## src/rtl/macc_p_sequencer.sv

```systemverilog
// macc_p_sequencer: sequences one DSP48E-style MACC slice through a fit
// scalar product (intercept + NTERMS products), then rounds the spare LSB
// of the slice output and returns the result over a valid/ready handshake.
//
// Handshakes (all three follow the same rule): a transfer happens on the
// rising CLK_IN edge where the producer's valid and the consumer's ready are
// both high. START_IN pairs with READY_OUT, TERM_VALID_IN with
// TERM_READY_OUT, and RESULT_VALID_OUT with RESULT_READY_IN. Once
// RESULT_VALID_OUT is high, RESULT_OUT/RESULT_OVF_OUT do not change until
// the transfer completes.
module macc_p_sequencer #(
  parameter int NTERMS   = 6,
  parameter int outwidth = 15
) (
  input  logic                CLK_IN,
  input  logic                RST_IN,
  input  logic                START_IN,
  output logic                READY_OUT,
  input  logic [17:0]         INTERCEPT_IN,
  input  logic                TERM_VALID_IN,
  input  logic [17:0]         TERM_A_IN,
  input  logic [15:0]         TERM_B_IN,
  output logic                TERM_READY_OUT,
  output logic [17:0]         MACC_A_OUT,
  output logic [15:0]         MACC_B_OUT,
  output logic [17:0]         MACC_C_OUT,
  output logic [6:0]          MACC_OPMODE_OUT,
  output logic                MACC_CE_OUT,
  output logic                MACC_RST_OUT,
  input  logic [outwidth-1:0] MACC_P_IN,
  input  logic                MACC_OVF_IN,
  output logic [outwidth-2:0] RESULT_OUT,
  output logic                RESULT_OVF_OUT,
  output logic                RESULT_VALID_OUT,
  input  logic                RESULT_READY_IN,
  output logic [1:0]          DBG_STATE_OUT
);

  localparam int CW = $clog2(NTERMS + 1);
  localparam logic [CW-1:0] LAST_TERM = CW'(NTERMS - 1);

  // Z=C, Y=M, X=M: start a new sum from the intercept.
  localparam logic [6:0] OPMODE_LOAD = 7'h35;
  // Z=P, Y=M, X=M: accumulate onto the running sum.
  localparam logic [6:0] OPMODE_ACC  = 7'h25;

  typedef enum logic [1:0] {
    IDLE  = 2'd0,
    ISSUE = 2'd1,
    DRAIN = 2'd2,
    DONE  = 2'd3
  } state_t;

  state_t              state_q, state_d;
  logic [CW-1:0]       term_cnt;
  logic [1:0]          drain_cnt;
  logic [17:0]         intercept_q;
  logic                first_q;
  logic                start_acc, term_acc, last_acc, capture, result_acc;
  logic [outwidth-2:0] p_hi, r_sum, r_val;
  logic                sat;

  assign READY_OUT        = (state_q == IDLE);
  assign TERM_READY_OUT   = (state_q == ISSUE);
  assign RESULT_VALID_OUT = (state_q == DONE);
  assign DBG_STATE_OUT    = state_q;

  assign start_acc  = START_IN & READY_OUT;
  assign term_acc   = TERM_VALID_IN & TERM_READY_OUT;
  assign last_acc   = term_acc & (term_cnt == LAST_TERM);
  // The last product reaches PREG three edges after its accept, so the
  // capture edge is the fourth edge after the last accept.
  assign capture    = (state_q == DRAIN) & (drain_cnt == 2'd3);
  assign result_acc = RESULT_VALID_OUT & RESULT_READY_IN;

  assign MACC_C_OUT  = intercept_q;
  assign MACC_CE_OUT = ~RST_IN;

  // State register.
  always_ff @(posedge CLK_IN or posedge RST_IN) begin
    if (RST_IN) state_q <= IDLE;
    else        state_q <= state_d;
  end

  // Next-state logic.
  always_comb begin
    state_d = state_q;
    case (state_q)
      IDLE:    if (start_acc)  state_d = ISSUE;
      ISSUE:   if (last_acc)   state_d = DRAIN;
      DRAIN:   if (capture)    state_d = DONE;
      DONE:    if (result_acc) state_d = IDLE;
      default: state_d = IDLE;
    endcase
  end

  // Term and drain counters; the drain counter idles at zero outside DRAIN.
  always_ff @(posedge CLK_IN or posedge RST_IN) begin
    if (RST_IN) begin
      term_cnt  <= '0;
      drain_cnt <= 2'd0;
    end else begin
      if (start_acc)     term_cnt <= '0;
      else if (term_acc) term_cnt <= term_cnt + CW'(1);
      if (state_q == DRAIN) drain_cnt <= drain_cnt + 2'd1;
      else                  drain_cnt <= 2'd0;
    end
  end

  // Operand registers: a stalled cycle issues a zero product (bubble).
  always_ff @(posedge CLK_IN or posedge RST_IN) begin
    if (RST_IN) begin
      intercept_q <= '0;
      MACC_A_OUT  <= '0;
      MACC_B_OUT  <= '0;
    end else begin
      if (start_acc) intercept_q <= INTERCEPT_IN;
      MACC_A_OUT <= term_acc ? TERM_A_IN : 18'd0;
      MACC_B_OUT <= term_acc ? TERM_B_IN : 16'd0;
    end
  end

  // OPMODE trails the A/B load by one edge so it meets the product at MREG.
  always_ff @(posedge CLK_IN or posedge RST_IN) begin
    if (RST_IN) begin
      first_q         <= 1'b0;
      MACC_OPMODE_OUT <= OPMODE_ACC;
    end else begin
      first_q         <= term_acc & (term_cnt == '0);
      MACC_OPMODE_OUT <= first_q ? OPMODE_LOAD : OPMODE_ACC;
    end
  end

  // Slice reset: set with RST_IN, released on the first edge afterwards.
  always_ff @(posedge CLK_IN or posedge RST_IN) begin
    if (RST_IN) MACC_RST_OUT <= 1'b1;
    else        MACC_RST_OUT <= 1'b0;
  end

  // Round half up on the spare LSB; only the largest positive half can wrap.
  always_comb begin
    p_hi  = MACC_P_IN[outwidth-1:1];
    r_sum = p_hi + {{(outwidth-2){1'b0}}, MACC_P_IN[0]};
    sat   = ~MACC_P_IN[outwidth-1] & (&MACC_P_IN[outwidth-2:1]) & MACC_P_IN[0];
    r_val = sat ? {1'b0, {(outwidth-2){1'b1}}} : r_sum;
  end

  // Result registers, loaded only on the capture edge and held through DONE.
  always_ff @(posedge CLK_IN or posedge RST_IN) begin
    if (RST_IN) begin
      RESULT_OUT     <= '0;
      RESULT_OVF_OUT <= 1'b0;
    end else if (capture) begin
      RESULT_OUT     <= r_val;
      RESULT_OVF_OUT <= MACC_OVF_IN | sat;
    end
  end

endmodule

```

## config.mk

```make
export PLATFORM = ihp-sg13g2
export DESIGN_NAME = macc_p_sequencer
export DESIGN_NICKNAME = d
export VERILOG_FILES = /design/src/rtl/macc_p_sequencer.sv
export SDC_FILE = /design/constraint.sdc
export NUM_CORES = 1
export LEC_CHECK = 0
export BUFFER_PORTS_ARGS = -buffer_cell sg13g2_buf_2
export CORE_MARGIN = 17
export CORE_UTILIZATION = 48
export DETAILED_ROUTE_END_ITERATION = 12
export PLACE_DENSITY = 0.88
export SYNTH_ARGS = -nofsm -noshare
export SYNTH_HDL_FRONTEND = slang
export SYNTH_SLANG_ARGS = --single-unit
```

## constraint.sdc

```tcl
create_clock -name CLK_IN -period 2.3 [get_ports CLK_IN]
set_input_delay 0.23 -clock CLK_IN [delete_from_list [all_inputs] [get_ports CLK_IN]]
set_output_delay 0.23 -clock CLK_IN [all_outputs]
set_load 0.01 [all_outputs]
```

## ihp-sg13g2_excerpts/config.mk

```make
# From ihp-sg13g2/config.mk (excerpt)
# A value set with ?= is a default, which the design's own settings replace.
export DONT_USE_CELLS += \
sg13g2_lgcp_1 \
sg13g2_sighold \
sg13g2_slgcp_1 \
sg13g2_dfrbp_2
export MIN_ROUTING_LAYER    ?= Metal2
export MAX_ROUTING_LAYER    ?= Metal5
```

## ihp-sg13g2_excerpts/tech.lef

```lef
# From ihp-sg13g2/lef/sg13g2_tech.lef (excerpt)
LAYER Metal1
  TYPE ROUTING ;
  DIRECTION HORIZONTAL ;
  PITCH 0.42 ;
  WIDTH 0.16 ;
END Metal1
LAYER Metal2
  TYPE ROUTING ;
  DIRECTION VERTICAL ;
  PITCH 0.48 ;
  WIDTH 0.20 ;
END Metal2
LAYER Metal3
  TYPE ROUTING ;
  DIRECTION HORIZONTAL ;
  PITCH 0.42 ;
  WIDTH 0.20 ;
END Metal3
LAYER Metal4
  TYPE ROUTING ;
  DIRECTION VERTICAL ;
  PITCH 0.48 ;
  WIDTH 0.20 ;
END Metal4
LAYER Metal5
  TYPE ROUTING ;
  DIRECTION HORIZONTAL ;
  PITCH 0.42 ;
  WIDTH 0.20 ;
END Metal5
# From ihp-sg13g2/lef/sg13g2_stdcell.lef (excerpt)
SITE CoreSite
  CLASS CORE ;
  SIZE 0.48 BY 3.78 ;
END CoreSite
```

## ihp-sg13g2_excerpts/setRC.tcl

```tcl
# From ihp-sg13g2/setRC.tcl (excerpt)
# kohm/um and pF/um, for estimates until the routed wires are extracted.
set_layer_rc -layer Metal2 -resistance 2.53519E-03 -capacitance 1.69121E-04
set_layer_rc -layer Metal3 -resistance 1.54329E-03 -capacitance 1.82832E-04
set_layer_rc -layer Metal4 -resistance 6.31424E-04 -capacitance 1.66454E-04
set_layer_rc -layer Metal5 -resistance 6.84051E-04 -capacitance 8.57431E-05
set_wire_rc -signal -resistance 2.07259E-03 -capacitance 1.73072E-04
set_wire_rc -clock -resistance 2.48603E-03 -capacitance 1.44812E-04
```

## ihp-sg13g2_excerpts/cells.lib

```liberty
/* Excerpt of the cell library that the flow read, with its values unchanged. Cells: for some kinds
   of gate, the type with the most total area after synthesis of the first run. It also covers part
   of the worst setup path after layout of the first run. Delay tables are given for some arcs of
   that path, cut to the rows and columns near its slews and loads. Of an arc's conditions, only
   those that set its delay on the path are kept. Other cells, attributes and tables are omitted. */
/* ihp-sg13g2/lib/sg13g2_stdcell_typ_1p20V_25C.lib */
library (sg13g2_stdcell_typ_1p20V_25C) {
  delay_model : table_lookup;
  capacitive_load_unit (1,pf);
  leakage_power_unit : "1pW";
  time_unit : "1ns";
  voltage_unit : "1V";
  nom_temperature : 25;
  nom_voltage : 1.2;
  operating_conditions (sg13g2_stdcell_typ_1p20V_25C) {
    process : 1;
    temperature : 25;
    voltage : 1.2;
  }
  lu_table_template (TIMING_DELAY_7x7ds1) {
    variable_1 : input_net_transition;
    variable_2 : total_output_net_capacitance;
  }
  cell (sg13g2_a21oi_2) {
    area : 14.5152;
    pin (Y) {
      direction : "output";
      function : "!((A1*A2)+B1)";
      timing () {
        related_pin : "B1";
        timing_sense : negative_unate;
        timing_type : combinational;
        when : "(A1 * !A2)";
        cell_rise (TIMING_DELAY_7x7ds1) {
          index_1 ("0.174, 0.3294");
          index_2 ("0.001, 0.0468");
          values ( \
            "0.0811689, 0.246335", \
            "0.101726, 0.305888" \
          );
        }
      }
    }
    pin (A1) {
      direction : "input";
      capacitance : 0.00581304;
    }
    pin (A2) {
      direction : "input";
      capacitance : 0.00608028;
    }
    pin (B1) {
      direction : "input";
      capacitance : 0.00564011;
    }
  }
  cell (sg13g2_a22oi_1) {
    area : 10.8486;
    cell_leakage_power : 138.865;
    pin (Y) {
      direction : "output";
      function : "!((A1*A2)+(B1*B2))";
      timing () {
        related_pin : "B1";
        timing_sense : negative_unate;
        timing_type : combinational;
        when : "(A1 * !A2)";
        cell_fall (TIMING_DELAY_7x7ds1) {
          index_1 ("0.0186, 0.0966, 0.174");
          index_2 ("0.001, 0.0234, 0.039");
          values ( \
            "0.0392895, 0.132523, 0.196442", \
            "0.0650739, 0.169775, 0.234439", \
            "0.0807496, 0.201356, 0.269038" \
          );
        }
      }
    }
    pin (A1) {
      direction : "input";
      capacitance : 0.00310361;
    }
    pin (A2) {
      direction : "input";
      capacitance : 0.00309569;
    }
    pin (B1) {
      direction : "input";
      capacitance : 0.00303787;
    }
    pin (B2) {
      direction : "input";
      capacitance : 0.00301539;
    }
  }
  cell (sg13g2_and2_1) {
    area : 9.072;
    cell_leakage_power : 137.61;
    pin (X) {
      direction : "output";
      function : "(A*B)";
    }
    pin (A) {
      direction : "input";
      capacitance : 0.00254256;
    }
    pin (B) {
      direction : "input";
      capacitance : 0.00253612;
    }
  }
  cell (sg13g2_buf_1) {
    area : 7.2576;
    pin (X) {
      direction : "output";
      function : "A";
      timing () {
        related_pin : "A";
        timing_sense : positive_unate;
        timing_type : combinational;
        cell_rise (TIMING_DELAY_7x7ds1) {
          index_1 ("0.0186, 0.0966, 0.174");
          index_2 ("0.039, 0.0648");
          values ( \
            "0.158891, 0.230819", \
            "0.192875, 0.26469", \
            "0.214343, 0.286279" \
          );
        }
      }
    }
    pin (A) {
      direction : "input";
      capacitance : 0.00226339;
    }
  }
  cell (sg13g2_dfrbpq_1) {
    area : 48.9888;
    cell_leakage_power : 510.516;
    pin (Q) {
      direction : "output";
      function : "IQ";
      timing () {
        related_pin : "CLK";
        timing_sense : non_unate;
        timing_type : rising_edge;
        cell_rise (TIMING_DELAY_7x7ds1) {
          index_1 ("0.0186, 0.0966");
          index_2 ("0.001, 0.0234, 0.039");
          values ( \
            "0.156312, 0.221556, 0.264872", \
            "0.193883, 0.259702, 0.303134" \
          );
        }
      }
    }
    pin (CLK) {
      direction : "input";
      capacitance : 0.00276968;
    }
    pin (D) {
      direction : "input";
      capacitance : 0.00141962;
    }
    pin (RESET_B) {
      direction : "input";
      capacitance : 0.00508666;
    }
    ff (IQ,IQN) {
      clear : "RESET_B'";
      clocked_on : "CLK";
      next_state : "D";
    }
  }
  cell (sg13g2_mux2_1) {
    area : 18.144;
    cell_leakage_power : 246.339;
    pin (X) {
      direction : "output";
      function : "(!S*A0)+(S*A1)";
    }
    pin (A0) {
      direction : "input";
      capacitance : 0.00278055;
    }
    pin (A1) {
      direction : "input";
      capacitance : 0.00288461;
    }
    pin (S) {
      direction : "input";
      capacitance : 0.00505031;
    }
  }
  cell (sg13g2_nand2b_1) {
    area : 9.072;
    pin (Y) {
      direction : "output";
      function : "!(!A_N*B)";
      timing () {
        related_pin : "A_N";
        timing_sense : positive_unate;
        timing_type : combinational;
        cell_fall (TIMING_DELAY_7x7ds1) {
          index_1 ("0.0186, 0.0966, 0.174");
          index_2 ("0.0234, 0.039");
          values ( \
            "0.158686, 0.222765", \
            "0.191487, 0.25572", \
            "0.211766, 0.276001" \
          );
        }
      }
      timing () {
        related_pin : "B";
        timing_sense : negative_unate;
        timing_type : combinational;
        cell_fall (TIMING_DELAY_7x7ds1) {
          index_1 ("0.0966, 0.174");
          index_2 ("0.001, 0.0234");
          values ( \
            "0.0611691, 0.167966", \
            "0.0754259, 0.198831" \
          );
        }
      }
    }
    pin (A_N) {
      direction : "input";
      capacitance : 0.00224218;
    }
    pin (B) {
      direction : "input";
      capacitance : 0.00302537;
    }
  }
}
```

; ---- Cells and area after synthesis of the first run, for the excerpt's cell types
[synth_cells_by_type]
columns = cell, n, area_um2
row1 = dfrbpq_1, 77, 3772.1
row2 = and2_1, 40, 362.9
row3 = mux2_1, 18, 326.6
row4 = a22oi_1, 11, 119.3
row5 = buf_1, 7, 50.8
row6 = nand2b_1, 4, 36.3
row7 = a21oi_2, 1, 14.5
row8 = other types (23), 97, 963.4
row9 = total, 255, 5646.0

; ---- Worst setup path after layout of the first run, arc by arc
; Loads are pin plus wire capacitance. Wire resistance can move a delay away from a plain table lookup.
[layout_launch]
path_kind = register -> register
launch_clock_arrival_ns = 0.3265
[layout_arcs]
columns = cell, arc, edge_in_out, wire_delay_in_ns, in_slew_ns, fanout, output_load_pF, cell_delay_ns
row1 = dfrbpq_1, CLK to Q, rise to rise, 0.0000, 0.0331, 7, 0.0344, 0.2590
row2 = nand2b_1, B to Y, rise to fall, 0.0005, 0.1449, 4, 0.0186, 0.1619
row3 = nand2b_1, A_N to Y, fall to fall, 0.0002, 0.1309, 8, 0.0376, 0.2586
row4 = a21oi_2, B1 to Y, fall to rise, 0.0007, 0.2221, 3, 0.0117, 0.1287
row5 = buf_1, A to X, rise to rise, 0.0000, 0.1008, 8, 0.0400, 0.1964
row6 = a22oi_1, B1 to Y, rise to fall, 0.0005, 0.1681, 1, 0.0073, 0.1131
[layout_capture]
arrival_ns = 1.4463
required_ns = 2.4954
setup_slack_ns = 1.0491

==> results of run 1 <==
==> flip-flops by register name, indices dropped and copies added (netlist names) <==
name and flops:
RESULT_OVF_OUT 1, MACC_C_OUT 18, MACC_OPMODE_OUT 1, first_q 1, MACC_RST_OUT 1, term_cnt 3, drain_cnt 2, MACC_B_OUT 16
RESULT_OUT 14, DBG_STATE_OUT 2, MACC_A_OUT 18
==> per-stage QoR <==
step           total power, mW  util, %  setup WS [ns]  cell area, um^2  instances
2_1_floorplan             2.76        -          0.492             5680        260
4_1_cts                   4.02     64.9           1.05             7410        434
6_report                  3.98     64.9           1.05             7410        434
5_1_grt                   4.16     64.9          0.947             7410        434
3_5_place_dp              3.15     61.3           1.05             7010        414
3_3_place_gp              3.11     61.3           1.12             7010        414
==> logic make-up (layout without fill, tap and decap cells) <==
kind of cell | count (synthesis) | after routing
muxes | 19 | 19
and+or+nand+nor | 82 | 82
other | 2 | 7
DFF | 77 | 77
AOI/OAI and AO/OA | 30 | 30
xor gates and xnor gates | 9 | 9
buffers and inverters | 36 | 210
==> final cells by class <==
| cell class | instances | area share, % |
|---|---|---|
| clock buffer | 17 | 5.29 |
| sequential | 77 | 50.9 |
| multi-input combinational | 140 | 21.2 |
| inverter | 19 | 1.40 |
| timing repair buffer | 171 | 20.3 |
| tie | 7 | 0.685 |
| clock inverter | 3 | 0.220 |
==> power groups by stage <==
stage	clock network, mW	registers (mW)	logic (mW)
floorplan	0	2.42	0.350
global placement	0	2.35	0.756
detailed placement	0	2.37	0.784
CTS	0.877	2.35	0.787
global route	0.934	2.38	0.845
finish	0.856	2.35	0.773
==> worst max path at each step <==
stage                      from               end  slack [ns]  depth (start not counted)
3_5_place_dp       MACC_P_IN[7]     RESULT_OUT[1]        1.05                          6
6_report       DBG_STATE_OUT[1]     RESULT_OUT[1]        1.05                          5
4_1_cts        DBG_STATE_OUT[1]     RESULT_OUT[1]        1.05                          5
3_3_place_gp   DBG_STATE_OUT[1]    RESULT_OVF_OUT        1.12                          5
5_1_grt        DBG_STATE_OUT[1]     RESULT_OUT[1]        0.95                          5
2_1_floorplan            RST_IN  DBG_STATE_OUT[0]        0.49                          1
==> layer usage <==
layer | GRT usage, % | vias to the layer above | part of all wire, %
Metal5 | 0 | - | 0
Metal2 | 23.5 | 1091 | 61
Metal3 | 10.8 | 45 | 37
Metal4 | 0 | 0 | 2.1
Metal1 | - | 1260 | -
==> cell usage in the layout (no fill, tap or decap) <==
cell / synthesis / routed
nor4_1: 1 / 1
tielo: 1 / 3
and3_2: 1 / 1
dfrbpq_1: 77 / 77
and4_2: 1 / 1
nand3_1: 5 / 5
nor2_1: 5 / 5
mux4_1: 1 / 1
mux2_1: 18 / 18
buf_2: 7 / 147
nand2b_1: 4 / 4
a21o_1: 3 / 3
xnor2_1: 6 / 6
buf_8: 3 / 16
xor2_1: 3 / 3
inv_1: 19 / 22
nor2b_1: 1 / 1
buf_4: 0 / 1
a21oi_2: 1 / 1
or2_2: 1 / 1
a21oi_1: 3 / 3
buf_1: 7 / 24
nand2_1: 11 / 11
a221oi_1: 1 / 1
o21ai_1: 11 / 11
and2_1: 40 / 40
and4_1: 4 / 4
a22oi_1: 11 / 11
nand4_1: 6 / 6
nor3_1: 2 / 2
tiehi: 1 / 4
==> summary.txt, run 1 <==
Outcome
  • Outcome: finished with violations
  • Failing checks: max-fanout violations

Logic synthesis
  • Seq/Total Area, Yosys: 66.8%
  • Syn avg cell area: 22.1 um^2
  • Netlist Area Pre-Place: 0.00565 mm^2
  • Area leader, netlist: dfrbpq_1
  • Top cells by area, synth: dfrbpq_1 (67%), and2_1 (6.4%), mux2_1 (5.8%)
  • Yosys cell types: 30
  • Portion of netlist area occupied by mux cells: 6.46%
  • Register bit total from synthesis: 77
  • Main combinational cell family by area after synthesis: simple AND/OR/NAND/NOR gates
  • Simple-gate area share of the yosys netlist: 13.5%
  • Synthesis warning total: 1
  • Compound-gate portion of the synthesized area: 5.55%
  • Top cells by count, synth: dfrbpq_1 (77), and2_1 (40), inv_1 (19), mux2_1 (18)
  • Top cell type's share of synthesized area: 66.8%
  • Top-count cell post-synth: dfrbpq_1
  • Top_reg_cell synth: dfrbpq_1
  • Xor and xnor fraction of the mapped netlist area: 2.31%
  • Cells after synthesis: 255

GRT
  • First-pass GRT wire length: 18.0 mm
  • Vias in the first global route: 2,481
  • Grt ovf: 0
  • Total GRT Usage: 8.19%
  • Largest net degree at the start of global routing: 17
  • Number of antenna violations at the first check in global routing: 0

Routing
  • DRT Wirelength: 12.1 mm
  • ANT nets after route: 0
  • Metal2 Wirelength: 7.37 mm
  • Metal4 WL: 250 um
  • DR iter-0 viols: 140
  • Drt drc: 0
  • DRT Pass-1 Iters: 4
  • Wire length on Metal3: 4.53 mm
  • Via density: 5.52
  • Via count: 2,396
  • DR WL/cell: 28.0 um

Power
  • Switching fraction of total power: 19.9%
  • Max VDD drop: 5.20 mV
  • P_leak: 306 nW
  • Power share of the combinational group: 19.4%
  • Pwr dens: 537 mW/mm^2
  • Internal: 3.19 mW
  • Switch Pwr: 0.792 mW
  • Sequential fraction of design power: 59.1%
  • Clk pwr share: 21.5%

Clock tree
  • CTS clk-pin slew, worst paths: 0.03 ns
  • Clock Sinks: 77
  • Buffer count from post-CTS setup fixing: 0
  • Clock Latency Late Sink: 0.33 ns
  • Hold_buf cts: 0
  • CTS Root Cell: buf_4
  • Num CTS Buffers: 17
  • Max H-tree Level: 4
  • Maximum clock path buffer count: 2
  • Post-CTS Resized: 0
  • CTS tree: built

Floorplanning
  • Number of top-level pins: 154
  • CORE AREA: 0.0114 mm^2
  • Initial Utilization: 49.4%
  • Die width: 142 um
  • Die Y: 142 um
  • Die area: 0.0203 mm^2
  • Tap Cells: 0
  • FP Rows: 28

Setup path
  • Endpoint class of the critical path: register
  • Required @ worst endpoint: 2.50 ns
  • Slowest Stage Delay on Critical Path: 0.26 ns
  • Worst flop-to-flop path endpoint: RESULT_OUT[1]
  • Reg2Reg Depth: 5
  • CP Max Fanout: 8
  • R2R Setup Slk: 1.05 ns
  • Crit-path leading delay family: simple AND/OR/NAND/NOR gates
  • Critical path buffers and inverters: 1
  • Critical Path Source Type: register
  • Reg2reg start: DBG_STATE_OUT[1]
  • CP Cell Sequence: nand2b_1, nand2b_1, a21oi_2, buf_1, a22oi_1
  • WS Path Type: reg -> reg
  • CP max stage cell: dfrbpq_1
  • CP dominant cell by count: nand2b_1
  • Worst EP arrival: 1.45 ns

STA
  • Worst-Margin Slew: 0.237 ns
  • Max_slew headroom: 90.6%
  • Clock Skew: 0.00195 ns
  • Min Tclk post-route: 1.25 ns
  • Worst hold slack: 0.0460 ns
  • Final slew viol count: 0
  • Unrepaired setup endpoints after global routing: no
  • Final TNS setup: 0 ns
  • Fmax achieved: 0.799 GHz
  • Final worst-path cycle share: 54.4%
  • Final hold violations: 0
  • Max-fanout violation count: 1
  • Setup Viol. Count Final: 0

Place
  • Gpl congestion: 0.531
  • IO Port Bufs: 147
  • Final HPWL DP: 10.0 mm

Hold path
  • Hold path startpoint: TERM_B_IN[13]
  • Worst Hold Path EP: MACC_B_OUT[13]
  • Hold Crit Depth: 2
  • Hold WC Path Type: in -> reg

Layout
  • Storage cell area: 0.00377 mm^2
  • Multi-input gate area: 0.00157 mm^2
  • P&R area growth vs syn: 31.3%
  • Nets: 506
  • Filler cells: 558
  • # diodes: 0
  • Fraction of layout cells with a size suffix above 1: 38.7%

Job
  • Max cap viols: 0
Note: power is estimated with default switching activity, not from simulation.
==> run 2: changes to the inputs <==
Settings changed: CORE_UTILIZATION 48 to 43, PLACE_DENSITY 0.88 to 0.83.
Clock period 2.3 ns to 1 ns, I/O delays scaled along.
==> run 2 against run 1 <==
The run still ends with max-fanout violations unresolved. Global-route usage up 0.22 points. Clock power up 130%. Hold slack lost 0.025 ns. Die area up 8.8%. Worst setup slack worse by 0.99 ns. Critical endpoint is now TERM_READY_OUT.
==> summary.txt, run 2 (synthesis results as in run 1) <==
Power
  • P_leak: 325 nW
  • Total Power: 9.54 mW
  • Pwr dens: 1100 mW/mm^2
  • Max VDD drop: 13.9 mV

Setup path
  • Worst flop-to-flop path endpoint: RESULT_OUT[5]
  • R2R Setup Slk: 0.10 ns
  • Reg2reg start: DBG_STATE_OUT[0]
  • Endpoint class of the critical path: output port
  • Worst EP arrival: 0.85 ns
  • CP Max Fanout: 5
  • Reg2Reg Depth: 5
  • CP max stage cell: dfrbpq_2
  • Slowest Stage Delay on Critical Path: 0.20 ns
  • Critical path buffers and inverters: 3
  • Critical Path Source Type: register
  • Required @ worst endpoint: 0.90 ns
  • Crit-path leading delay family: buffers and inverters
  • CP Cell Sequence: nand2b_1, inv_1, buf_2, buf_8
  • WS Path Type: reg -> out

Layout
  • Filler cells: 551
  • Commonest non-fill, non-tap cells in the layout: buf_2 (157), dfrbpq_1 (75), dlygate4sd3_1 (60), and2_1 (40), buf_1 (23)
  • Nets: 583
  • Fraction of layout cells with a size suffix above 1: 37.4%
  • # diodes: 0
  • Final non-filler cell total: 511
  • P&R area growth vs syn: 53.3%
  • Commonest non-fill, non-tap cell in the layout: buf_2

Clock tree
  • Clock Latency Late Sink: 0.33 ns
  • Maximum clock path buffer count: 2
  • CTS Root Cell: buf_4
  • CTS clk-pin slew, worst paths: 0.03 ns
  • CTS tree: built
  • Num CTS Buffers: 17
  • Max H-tree Level: 4
  • Clock Sinks: 77

STA
  • Fmax achieved: 1.06 GHz
  • Final slew viol count: 0
  • Max-fanout violation count: 1
  • Clock Skew: 0.00413 ns
  • Final worst-path cycle share: 94.5%
  • Max_slew headroom: 92.0%
  • Worst hold slack: 0.0206 ns
  • Final worst slack: 0.0546 ns
  • Min Tclk post-route: 0.945 ns
  • Worst-Margin Slew: 0.200 ns
  • Final TNS setup: 0 ns
  • Final hold violations: 0
  • Setup Viol. Count Final: 0

Routing
  • DRT Wirelength: 13.7 mm
  • DRT Pass-1 Iters: 4
  • DR WL/cell: 26.7 um
  • DR iter-0 viols: 98
  • ANT nets after route: 0
  • Via density: 5.28
  • Via count: 2,696
  • Drt drc: 0

Hold path
  • Worst Hold Path EP: RESULT_OUT[12]
  • Hold path startpoint: MACC_P_IN[13]
  • Hold Crit Depth: 3
  • Hold WC Path Type: in -> reg

Floorplanning
  • FP Rows: 29
  • CORE AREA: 0.0125 mm^2
  • Tap Cells: 0
  • Initial Utilization: 45.1%
  • Number of top-level pins: 154
  • Die width: 149 um
  • Die area: 0.0221 mm^2
  • Die Y: 149 um

GRT
  • Vias in the first global route: 2,844
  • Grt ovf: 0
  • Total GRT Usage: 8.41%
  • First-pass GRT wire length: 20.4 mm
  • Largest net degree at the start of global routing: 17
  • Number of antenna violations at the first check in global routing: 0

Outcome
  • Failing checks: max-fanout violations
  • Outcome: finished with violations

Place
  • IO Port Bufs: 147
  • Final HPWL DP: 10.1 mm
  • Gpl congestion: 0.534
  • Pre-CTS setup slack: 0.00316 ns
  • Dpl cells: 428

Job
  • Max cap viols: 0
-- run 2: cell types whose count changed in the layout (fill, tap and decap cells not counted) --
cell and change:
dlygate4sd3_1 +60, buf_2 +10, buf_8 +5, buf_4 +3, dfrbpq_1 -2, dfrbpq_2 +2
buf_1 -1, inv_1 -1, inv_2 +1, nand2b_1 -1, nand2b_2 +1, nor3_1 -1
nor3_2 +1
-- run 2: layer usage --
metal / wire length, um / track usage, % / up-vias
Metal5: 0 / 0 / -
Metal3: 4920 / 10.7 / 48
Metal1: - / - / 1411
Metal2: 8500 / 24.3 / 1237
Metal4: 239 / 0.208 / 0
-- run 2: layout make-up --
class                   instances  area [um^2]  share of cell area [%]
clock buffers                  17          392                    4.53
repair buffers                248         2730                    31.6
multi-input cells             140         1580                    18.3
inverters                      19          105                    1.22
tie cells                       7         50.8                   0.587
clock inverters                 3         16.3                   0.189
flip-flops and latches         77         3780                    43.6
-- run 2: worst max-delay path by stage --
stage	startpoint	end	slack [ns]	cells after the start
6_report	DBG_STATE_OUT[1]	TERM_READY_OUT	0.05	4
5_1_grt	DBG_STATE_OUT[1]	TERM_READY_OUT	-0.0008	4
4_1_cts	DBG_STATE_OUT[1]	TERM_READY_OUT	0.02	4
3_5_place_dp	DBG_STATE_OUT[0]	RESULT_OUT[4]	0.003	5
3_3_place_gp	MACC_P_IN[1]	RESULT_OUT[11]	0.03	6
2_1_floorplan	RST_IN	DBG_STATE_OUT[0]	0.005	1
-- run 2: what timing repair did --
action | in CTS | in global routing
resized for setup | 1 | 8
hold buffers | 60 | 0
setup buffers | 0 | 3
endpoints found under the hold margin | 59 | 0
setup endpoints to repair | 1 | 29
-- run 2: worst min-delay path, stage by stage --
cell      delay, ns
buf_2          0.07
nor2_1         0.07
a221oi_1       0.07
-- run 2: power by group --
part / internal [mW] / switching (mW) / total, mW
Sequential: 5.17 / 0.238 / 5.41
Clock: 1.21 / 0.775 / 1.99
Combinational: 1.25 / 0.898 / 2.15
Total: 7.63 / 1.91 / 9.54
-- run 2: metrics by stage --
stage / area [um^2] / util (%)
after floorplan: 5680 / -
final: 8660 / 69.1
after global routing: 8660 / 69.1
after global placement: 7210 / 57.6
after detailed placement: 7210 / 57.6
after CTS: 8600 / 68.7
==> run 3: changes to the inputs <==
Settings changed: ABC_AREA set to 1, REMOVE_ABC_BUFFERS set to 1.
==> run 3 against run 2 <==
The run still ends with max-fanout violations unresolved. Die area decreased by 0.25%. Sequential power about the same. Cell count increased by 7.4%. Area after synthesis decreased by 0.32%. Combinational power decreased by 3%. Critical path depth unchanged. Wire length increased by 2.1%.
==> summary.txt, run 3 <==
Setup path
  • CP max stage cell: dfrbpq_2
  • Critical path buffers and inverters: 3
  • WS Path Type: reg -> out
  • Endpoint class of the critical path: output port
  • Required @ worst endpoint: 0.90 ns
  • Critical Path Source Type: register
  • CP Cell Sequence: buf_4, nor2_2, buf_2, buf_2
  • Slowest Stage Delay on Critical Path: 0.18 ns
  • Crit-path leading delay family: buffers and inverters
  • Critical Path Stages: 4
  • CP dominant cell by count: buf_2
  • CP Max Fanout: 5
  • Reg2Reg Depth: 8
  • Worst EP arrival: 0.84 ns

Layout
  • Filler cells: 544
  • Nets: 621
  • Fraction of layout cells with a size suffix above 1: 38.1%
  • # diodes: 0
  • Commonest non-fill, non-tap cell in the layout: buf_2
  • Multi-input gate area: 0.00158 mm^2
  • P&R area growth vs syn: 57.0%
  • Final instance area: 0.00884 mm^2
  • Storage cell area: 0.00378 mm^2
  • Commonest non-fill, non-tap cells in the layout: buf_2 (157), dfrbpq_1 (75), dlygate4sd3_1 (54), nor2b_1 (37), inv_1 (34)

Clock tree
  • Clock Latency Late Sink: 0.33 ns
  • CTS clk-pin slew, worst paths: 0.03 ns
  • CTS Root Cell: buf_4
  • Maximum clock path buffer count: 2
  • Num CTS Buffers: 17
  • CTS tree: built
  • Clock Sinks: 77
  • Max H-tree Level: 4

Floorplanning
  • Die Y: 148 um
  • Initial Utilization: 45.1%
  • CORE AREA: 0.0125 mm^2
  • Tap Cells: 0
  • Number of top-level pins: 154
  • Die area: 0.0220 mm^2
  • FP Rows: 29
  • Die width: 148 um

Outcome
  • Failing checks: max-fanout violations
  • Outcome: finished with violations

STA
  • Worst hold slack: 0.0273 ns
  • Unrepaired setup endpoints after global routing: yes
  • Max_slew headroom: 90.9%
  • Final slew viol count: 0
  • Final TNS setup: 0 ns
  • Final hold violations: 0
  • Worst-Margin Slew: 0.228 ns
  • Max-fanout violation count: 1
  • Min Tclk post-route: 0.943 ns
  • Fmax achieved: 1.06 GHz
  • Setup Viol. Count Final: 0
  • Final worst-path cycle share: 94.3%
  • Clock Skew: 0.00387 ns

Place
  • IO Port Bufs: 147
  • Final HPWL DP: 10.3 mm
  • Gpl congestion: 0.574
  • DP Area: 0.00739 mm^2

Logic synthesis
  • Top cells by count, synth: dfrbpq_1 (77), nor2b_1 (38), inv_1 (33), a21oi_1 (20), nand2_1 (19)
  • Synthesis warning total: 1
  • Yosys cell types: 24
  • Cells after synthesis: 279
  • Top cell type's share of synthesized area: 67.0%
  • Register bit total from synthesis: 77
  • Top-count cell post-synth: dfrbpq_1
  • Syn avg cell area: 20.2 um^2
  • Top cells by area, synth: dfrbpq_1 (67%), nor2b_1 (6.1%), mux2_1 (5.8%)
  • Area leader, netlist: dfrbpq_1
  • Netlist Area Pre-Place: 0.00563 mm^2
  • Seq/Total Area, Yosys: 67.0%
  • Top_reg_cell synth: dfrbpq_1

Routing
  • DRT Wirelength: 14.0 mm
  • Via count: 2,775
  • ANT nets after route: 0
  • Via density: 5.05
  • DR iter-0 viols: 142
  • DRT Pass-1 Iters: 4
  • Drt drc: 0
  • DR WL/cell: 25.4 um

GRT
  • Metal2 Resource Use GR: 23.9%
  • Total GRT Usage: 8.48%
  • Grt ovf: 0
  • Metal3 usage: 11.5%
  • First-pass GRT wire length: 20.4 mm
  • Vias in the first global route: 2,855
  • GR peak layer: Metal2
  • Largest net degree at the start of global routing: 17
  • Metal4 usage: 0.0628%
  • Number of antenna violations at the first check in global routing: 0

Power
  • Pwr dens: 1080 mW/mm^2
  • P_leak: 311 nW
  • Max VDD drop: 16.1 mV

Hold path
  • Hold WC Path Type: in -> reg
  • Hold Crit Depth: 4

Job
  • Max cap viols: 0
-- run 3: cell types whose count changed in the layout (fill, tap and decap cells not counted), moves of 6 or more --
cell / delta
buf_1: +10
buf_4: +6
dlygate4sd3_1: -6
nor2b_1: +36
inv_1: +13
a21oi_1: +15
nand2_1: +7
and2_1: -37
-- run 3: final timing paths --
path,startpoint,end,slack (ns)
worst max-delay path,DBG_STATE_OUT[1],TERM_READY_OUT,0.06
worst min-delay path,RESULT_READY_IN,DBG_STATE_OUT[1],0.03
worst max register to register,DBG_STATE_OUT[1],RESULT_OUT[12],0.07
worst min register to register,first_q,MACC_OPMODE_OUT[4],0.20
max in group asynchronous,RST_IN,RESULT_OUT[2],0.61
min in group asynchronous,RST_IN,MACC_A_OUT[17],0.10
-- run 3: routing by layer --
layer   wire length (um)  vias to the layer above  part of all wire [%]
Metal2              8530                     1240                    61
Metal1                 -                     1481                     -
Metal5                 5                        -                 0.036
Metal3              5170                       52                    37
Metal4               241                        2                   1.7
-- run 3: final cells by class --
| cell class | instances | share of cell area [%] |
|---|---|---|
| sequential | 77 | 42.7 |
| timing repair buffer | 260 | 32.2 |
| multi-input combinational | 152 | 17.8 |
| clock buffer | 17 | 4.44 |
| inverter | 33 | 2.07 |
| tie | 7 | 0.575 |
| clock inverter | 3 | 0.185 |
-- run 3: worst reg2reg max path: cells and delay by family, from the launching register on --
family / cells / stage delay (ns)
AOI/OAI and AO/OA: 1 / 0.07
buffers and inverters: 3 / 0.23
DFF: 1 / 0.19
and+or+nand+nor: 4 / 0.34
-- run 3: cells by family (layout without fill, tap and decap cells) --
kind of cell,after synthesis,in the layout,synth area share [%]
mux,18,18,5.80
compound gates,36,36,6.12
simple gates,97,97,15.2
buf+inv,48,313,5.29
flops,77,77,67.0
xor+xnor,1,1,0.258
other cells,2,7,0.258
-- run 3: repair_timing --
item / 4_1_cts / 5_1_grt
hold buffers: 54 / 0
endpoints found under the hold margin: 54 / 0
endpoints found under the setup margin: 1 / 47
cloned: 0 / 0
gates resized for setup: 2 / 27
setup buffers: 0 / 3
pin swaps: 0 / 5
-- run 3: report_power, final --
part / internal [mW] / switching [mW] / total (mW)
sequential: 5.21 / 0.231 / 5.44
clock: 1.21 / 0.772 / 1.98
combinational: 1.13 / 0.944 / 2.08
-- run 3: per-stage QoR --
| step | util (%) | total power, mW | instances | setup WS [ns] |
|---|---|---|---|---|
| 2_1_floorplan | - | 6.28 | 269 | -0.678 |
| 3_3_place_gp | 59.2 | 7.22 | 472 | -0.0324 |
| 3_5_place_dp | 59.2 | 7.31 | 472 | -0.124 |
| 4_1_cts | 69.6 | 9.45 | 546 | 0.00570 |
| 5_1_grt | 70.9 | 9.92 | 549 | -0.0198 |
| 6_report | 70.9 | 9.50 | 549 | 0.0565 |
